### src/rtl/param_sram_ctrl.sv
// Single-port synchronous SRAM with byte-lane writes, 1- or 2-cycle read latency,
// and a zero-fill clear engine that runs after reset or on request.
module param_sram_ctrl #(
    parameter int DATA_WIDTH     = 8,
    parameter int ADDR_WIDTH     = 3,
    parameter int READ_LATENCY   = 1,
    parameter int CLEAR_ON_RESET = 1
) (
    input  logic                    clk,
    input  logic                    rst_n,
    input  logic                    en,
    input  logic                    we,
    input  logic [ADDR_WIDTH-1:0]   addr,
    input  logic [DATA_WIDTH-1:0]   din,
    input  logic [DATA_WIDTH/8-1:0] be,
    input  logic                    clr,
    output logic [DATA_WIDTH-1:0]   dout,
    output logic                    dout_valid,
    output logic                    busy,
    output logic                    drop_err
);

    localparam int          DEPTH = 1 << ADDR_WIDTH;
    localparam int unsigned LANES = DATA_WIDTH / 8;
    localparam logic [ADDR_WIDTH-1:0] CNT_LAST = '1;

    typedef enum logic {IDLE, CLEAR} state_t;
    localparam state_t RESET_STATE = (CLEAR_ON_RESET != 0) ? CLEAR : IDLE;

    state_t                state;
    state_t                state_next;
    logic [ADDR_WIDTH-1:0] cnt;
    logic [DATA_WIDTH-1:0] mem [DEPTH];
    logic [DATA_WIDTH-1:0] rd_word;
    logic                  rd_fire;
    logic                  wr_fire;

    always_comb begin
        busy    = (state == CLEAR);
        rd_fire = en && !we && !busy;
        wr_fire = en &&  we && !busy;
        rd_word = mem[addr];
    end

    always_comb begin
        state_next = state;
        case (state)
            IDLE:    if (clr) state_next = CLEAR;
            CLEAR:   if (cnt == CNT_LAST) state_next = IDLE;
            default: state_next = IDLE;
        endcase
    end

    // cnt wraps to 0 on the edge that clears the last word, matching the exit to IDLE.
    always_ff @(posedge clk or negedge rst_n) begin
        if (!rst_n) begin
            state <= RESET_STATE;
            cnt   <= '0;
        end else begin
            state <= state_next;
            if (state == CLEAR) cnt <= cnt + 1'b1;
        end
    end

    always_ff @(posedge clk or negedge rst_n) begin
        if (!rst_n) drop_err <= 1'b0;
        else if (en && busy) drop_err <= 1'b1;
    end

    always_ff @(posedge clk) begin
        if (busy) begin
            mem[cnt] <= '0;
        end else if (wr_fire) begin
            for (int unsigned i = 0; i < LANES; i++) begin
                if (be[i]) mem[addr][8*i +: 8] <= din[8*i +: 8];
            end
        end
    end

    // Read data is captured into the pipeline at the access edge, so later writes
    // and clears never disturb an in-flight read.
    generate
        if (READ_LATENCY == 2) begin : g_lat2
            logic [DATA_WIDTH-1:0] s1_data;
            logic                  s1_valid;

            always_ff @(posedge clk or negedge rst_n) begin
                if (!rst_n) begin
                    s1_data    <= '0;
                    s1_valid   <= 1'b0;
                    dout       <= '0;
                    dout_valid <= 1'b0;
                end else begin
                    s1_valid   <= rd_fire;
                    if (rd_fire) s1_data <= rd_word;
                    dout_valid <= s1_valid;
                    if (s1_valid) dout <= s1_data;
                end
            end
        end else begin : g_lat1
            always_ff @(posedge clk or negedge rst_n) begin
                if (!rst_n) begin
                    dout       <= '0;
                    dout_valid <= 1'b0;
                end else begin
                    dout_valid <= rd_fire;
                    if (rd_fire) dout <= rd_word;
                end
            end
        end
    endgenerate

endmodule

### config.mk
export PLATFORM = ihp-sg13g2
export DESIGN_NAME = param_sram_ctrl
export DESIGN_NICKNAME = d
export VERILOG_FILES = /design/src/rtl/param_sram_ctrl.sv
export SDC_FILE = /design/constraint.sdc
export NUM_CORES = 1
export LEC_CHECK = 0
export ABC_CLOCK_PERIOD_IN_PS = 1300
export BUFFER_PORTS_ARGS = -buffer_cell sg13g2_buf_2
export CAP_MARGIN = 10
export CORE_AREA = 25 25 135 138
export DETAILED_ROUTE_END_ITERATION = 10
export DIE_AREA = 0 0 160 163
export PLACE_DENSITY = 0.8
export SYNTH_ARGS = -nofsm -noshare
export SYNTH_HDL_FRONTEND = slang
export SYNTH_SLANG_ARGS = --single-unit
### constraint.sdc
create_clock -name clk -period 1.3 [get_ports clk]
set_input_delay 0.39 -clock clk [delete_from_list [all_inputs] [get_ports clk]]
set_output_delay 0.39 -clock clk [all_outputs]
set_load 0.05 [all_outputs]
# [Word-level counts from Yosys, hierarchy flattened]
# Memory sizes are Yosys's and may differ from the RTL's. A register that Yosys moved wholly into a read port is not among the register bits.
# Index checks and enable logic that the tools add are counted.
[totals] memories=1 output_inout_bits=11 mem_bits_rw=64 reg_bits=6
[memory_table] memory="mem" words=8 width=8 read_ports=1 rd_ports_with_merged_regs=1 write_ports=1 line="33" source="logic [DATA_WIDTH-1:0] mem [DEPTH];"
[op_classes] n_eq_ne=1 n_reduce_logical=9 bitwise=1 n_addsub=1 mux=12
[op_table] op="$mux 1" count=9
[op_table] op="$mux 8" count=1
[op_table] op="$reduce_or 8->1" count=1
[op_table] op="$logic_and 1x1->1" count=5
[op_table] op="$add 3x1->3 const B" count=1
[op_table] op="$eq 3x3->1 const B" count=1
[op_table] op="$logic_not 1->1" count=3
[op_table] op="$mux 3" count=1
[op_table] op="$pmux 1 s2" count=1
[op_table] op="$not 1->1" count=1

# [Depth between registers and ports, before layout]
[depth] ltp_word=7 mapped_depth=6 ltp_nobuf=4

# [Worst setup path after synthesis]
# No wires, ideal clock.
[synth_timing] path_type="input-to-reg" start="input addr[2]" end="register dout[0], read port of mem" path_buffers=2 setup_slack_ps=101 cell_stages=6 required_time_ps=1172 arrival_ps=1071 path_cell_list="buf_1 -> buf_4 -> mux4_1 -> and2_1 -> a21oi_1 -> a21oi_1"
[synth_lines] element="from (decl)" line="13" source="input logic [ADDR_WIDTH-1:0] addr,"
[synth_lines] element="to (decl)" line="17" source="output logic [DATA_WIDTH-1:0] dout,"

# [Worst setup path in the final report]
[layout_timing] start="register state, in the netlist busy" end="memory mem[3][0]"
[layout_via] elab_chain_cells=7 elab_cells_between_ends=11
[layout_lines] element="from (decl)" line="30" source="state_t state;"
[layout_lines] element="from (signal assigned)" line="60" source="state <= state_next;"
[layout_lines] element="$logic_not 1->1" line="41" source="wr_fire = en && we && !busy;"
[layout_lines] element="$logic_and 1x1->1" line="41"
[layout_lines] element="$mux 1" line="73" source="end else if (wr_fire) begin"
[layout_lines] element="$mux 1" line="71" source="if (busy) begin"
[layout_lines] element="$mux 1 (not written as such)" line="75" source="if (be[i]) mem[addr][8*i +: 8] <= din[8*i +: 8];"
[layout_lines] element="$reduce_or 8->1 (no line)"
[layout_lines] element="$mux 8 (no line), or another cell as far along"
[layout_lines] element="to (decl)" line="33"
# Parallel ways exist; a longest one is shown, timed or not.

==> flow_metrics.py <==
metrics = {
    "placed_design": {
        "postPlaceCellArea_um2": 7920,
        "hpwlAfterDp_um": 9770,
        "finalWeightedCongestion": 0.534,
        "port_buffers": 27,
        "dp.cells": 490,
        "pre_cts_slack_ns": -0.131,
    },
    "global_route": {
        "grt-ovfl-total": 0,
        "grt_pass1_wl_um": 20600,
        "grt_pass1_vias": 3067,
        "largest_net_degree_at_the_start_of_global_routing": 17,
        "grt_use_total_pct": 7.05,
        "antenna_found_initial": 0,
    },
    "critical_path": {
        "cp_max_fo": 8,
        "worstSetupStartpoint": "busy$_DFF_PN1_",
        "reg2reg_slack_ns": 0.05,
        "worst_setup_path_end_kind": "flip-flop",
        "timing.setup.critical_path_class": "reg2reg",
        "r2r_cells": 6,
        "critPathLaunchType": "flip-flop",
        "crit_path_end": "mem[3][0]$_DFFE_PP_",
        "worst_r2r_endpoint": "mem[3][0]$_DFFE_PP_",
        "critPathArrivalTime_ns": 1.45,
        "cp_data_required_time_ns": 1.50,
        "timing.rr.start": "busy$_DFF_PN1_",
    },
    "clock_network": {
        "clk_path_buf_depth": 2,
        "cts-hold-fix-buffers": 0,
        "cts_num_sinks": 78,
        "numCtsBuffers": 17,
        "tritoncts_clock_tree": "built",
        "clock_tree.htree_level_count": 4,
        "worstSkewPairLatency_ns": 0.34,
        "cts.root.buffer_cell": "sg13g2_buf_4",
        "clk_transition_reported_paths_ns": 0.03,
    },
    "timing": {
        "relSlewSlack_pct": 89.7,
        "drv_fanout": 1,
        "tightestPinTransition_ns": 0.258,
        "final-max-slew-violation-count": 0,
        "max_clock_freq_mhz": 797,
        "timing_hold_violations_final": 0,
        "grt_setup_unrepaired": "false",
        "layout_min_cycle_time_ns": 1.25,
        "hold-worst-slack_ns": 0.197,
        "final_critical_path_setup_slack_ns": 0.0453,
        "finalSetupViolations": 0,
        "setup-tns-final_ns": 0,
        "clock-skew-final_ns": 0.00542,
        "final.period_utilization_pct": 96.5,
    },
    "route": {
        "drt-vias-per-instance": 5.76,
        "detail_route.wl_per_cell_um": 24.9,
        "drc_violations_left": 0,
        "detailedRoute.firstPassIterationCount": 4,
        "vias": 2930,
        "detailedRoute.firstIterationViolations": 275,
        "route.antenna.remaining_nets": 0,
        "wirelength_um": 12700,
    },
    "pwr": {
        "power-per-cell-area_nw_per_um2": 845,
        "power.static_leakage_uw": 0.279,
        "max-vdd-ir-drop_v": 0.00976,
    },
    "worst_hold_path": {
        "worstHoldPathType": "in2reg",
    },
    "synthesis": {
        "synth.cell_area_um2": 6920,
        "ys_types": 33,
        "netlist.top_cell.by_area": "sg13g2_dfrbpq_1",
        "postSynthCellCount": 379,
        "synth_area_leaders": "sg13g2_dfrbpq_1, sg13g2_mux4_1, sg13g2_o21ai_1",
        "post_synth.cell_area_avg_um2": 18.3,
        "synth.ff_latch_count": 78,
        "ys.warnings.count": 1,
        "yosys.area.top_type_share_pct": 55.2,
        "synth.yosys.seq_area_share_pct": 55.2,
        "synth_top_flop_cell": "sg13g2_dfrbpq_1",
    },
    "status": {
        "result_of_the_run": "finished, violations left",
        "failed_checks": "max-fanout violations",
    },
    "cells_and_area": {
        "multi_input_comb_area_um2": 2550,
        "antenna_diode_instance_count": 0,
        "drive_gt1_share_pct": 16.9,
        "areaGrowthSynthToFinish_pct": 20.2,
        "finalInstanceArea_um2": 8320,
        "layout.cells.non_filler": 509,
        "design.final.nets": 526,
        "seq_area_um2": 3820,
        "fill_cells": 556,
    },
    "floorplan": {
        "std_cell_rows": 29,
        "die_width_um": 160,
        "core_area_um2": 12000,
        "floorplan.initialDensity_pct": 57.7,
        "boundaryPins": 28,
        "dieArea_um2": 26100,
        "floorplan.die.height_um": 163,
        "num_tap_cells": 0,
    },
    "flow_run": {
        "drv_cap": 0,
    },
}
what timing repair did:
action / CTS / global route
gates resized for setup: 0 / 1
setup buffers: 0 / 0
endpoints found under the setup margin: 0 / 15
stage by stage:
step	utilization, %	power, uW
2_1_floorplan	-	5010
3_3_place_gp	66.0	5460
3_5_place_dp	66.0	5520
4_1_cts	69.3	7060
5_1_grt	69.4	7310
6_report	69.4	7030
Yosys cell counts (4+ instances only):
library cell and number:
sg13g2_a21oi_1 17, sg13g2_buf_1 8, sg13g2_nor3_2 7, sg13g2_dfrbpq_1 78
sg13g2_nand2_1 61, sg13g2_a21o_1 9, sg13g2_inv_1 59, sg13g2_mux4_1 16
sg13g2_nor2_1 10, sg13g2_nor2b_1 4, sg13g2_o21ai_1 59, sg13g2_and2_1 14
routing by layer:
layer	up-vias	global-route usage (%)	wire (um)
Metal1	1535	-	-
Metal5	-	0	0
Metal2	1331	18.1	6630
Metal4	0	0.0526	385
Metal3	64	11.0	5650
state kept, by name (all words and copies together), names as in the netlist:
signal,count
dout,8
mem,64
dout_valid,1
cnt,3
drop_err,1
busy,1
worst min-delay path by stage:
stage	startpoint	to	slack, ns	cells after the start
after detailed placement	drop_err$_DFFE_PN0P_	drop_err$_DFFE_PN0P_	0.27	1
after floorplan	mem[1][1]$_DFFE_PP_	mem[1][1]$_DFFE_PP_	0.28	2
after CTS	clr	busy$_DFF_PN1_	0.18	2
after global placement	drop_err$_DFFE_PN0P_	drop_err$_DFFE_PN0P_	0.27	1
after global routing	clr	busy$_DFF_PN1_	0.17	2
final	clr	busy$_DFF_PN1_	0.20	2
worst max-delay path, cell delays in order (launching register included):
cell and delay (ns):
sg13g2_dfrbpq_2 0.22, sg13g2_nand4_1 0.20, sg13g2_buf_8 0.14, sg13g2_buf_2 0.11
sg13g2_nor3_2 0.24, sg13g2_nand2_1 0.13, sg13g2_o21ai_1 0.07
layout make-up:
| type | count | share of cell area [%] |
|---|---|---|
| timing repair buffer | 65 | 9.09 |
| tie | 64 | 5.58 |
| clock buffer | 17 | 4.71 |
| clock inverter | 2 | 0.131 |
| sequential | 78 | 45.9 |
| multi-input combinational | 224 | 30.7 |
| inverter | 59 | 3.86 |
logic make-up (layout without fill, tap and decap cells):
| logic type | after synthesis | after routing | synth area share, % |
|---|---|---|---|
| simple gates | 113 | 113 | 14.4 |
| compound gates | 91 | 91 | 12.7 |
| flops | 78 | 78 | 55.2 |
| buf+inv | 76 | 143 | 7.84 |
| mux | 17 | 17 | 9.09 |
| xor+xnor | 3 | 3 | 0.629 |
| other cells | 1 | 64 | 0.105 |
power breakdown:
part           internal (uW)  switching, uW  total, uW
registers               3920            195       4110
logic                    568            815       1380
clock network            932            599       1530
layout by cell type (no fill, tap or decap), drive strengths merged, types with 7 or more instances in the layout:
cell / synthesis / final
a21o: 9 / 9
a21oi: 20 / 20
and2: 14 / 14
buf: 17 / 82
dfrbpq: 78 / 78
inv: 59 / 61
mux4: 16 / 16
nand2: 61 / 61
nor2: 11 / 11
nor3: 7 / 7
o21ai: 59 / 59
tiehi: 1 / 64
Note: power is estimated with default switching activity, not from simulation.
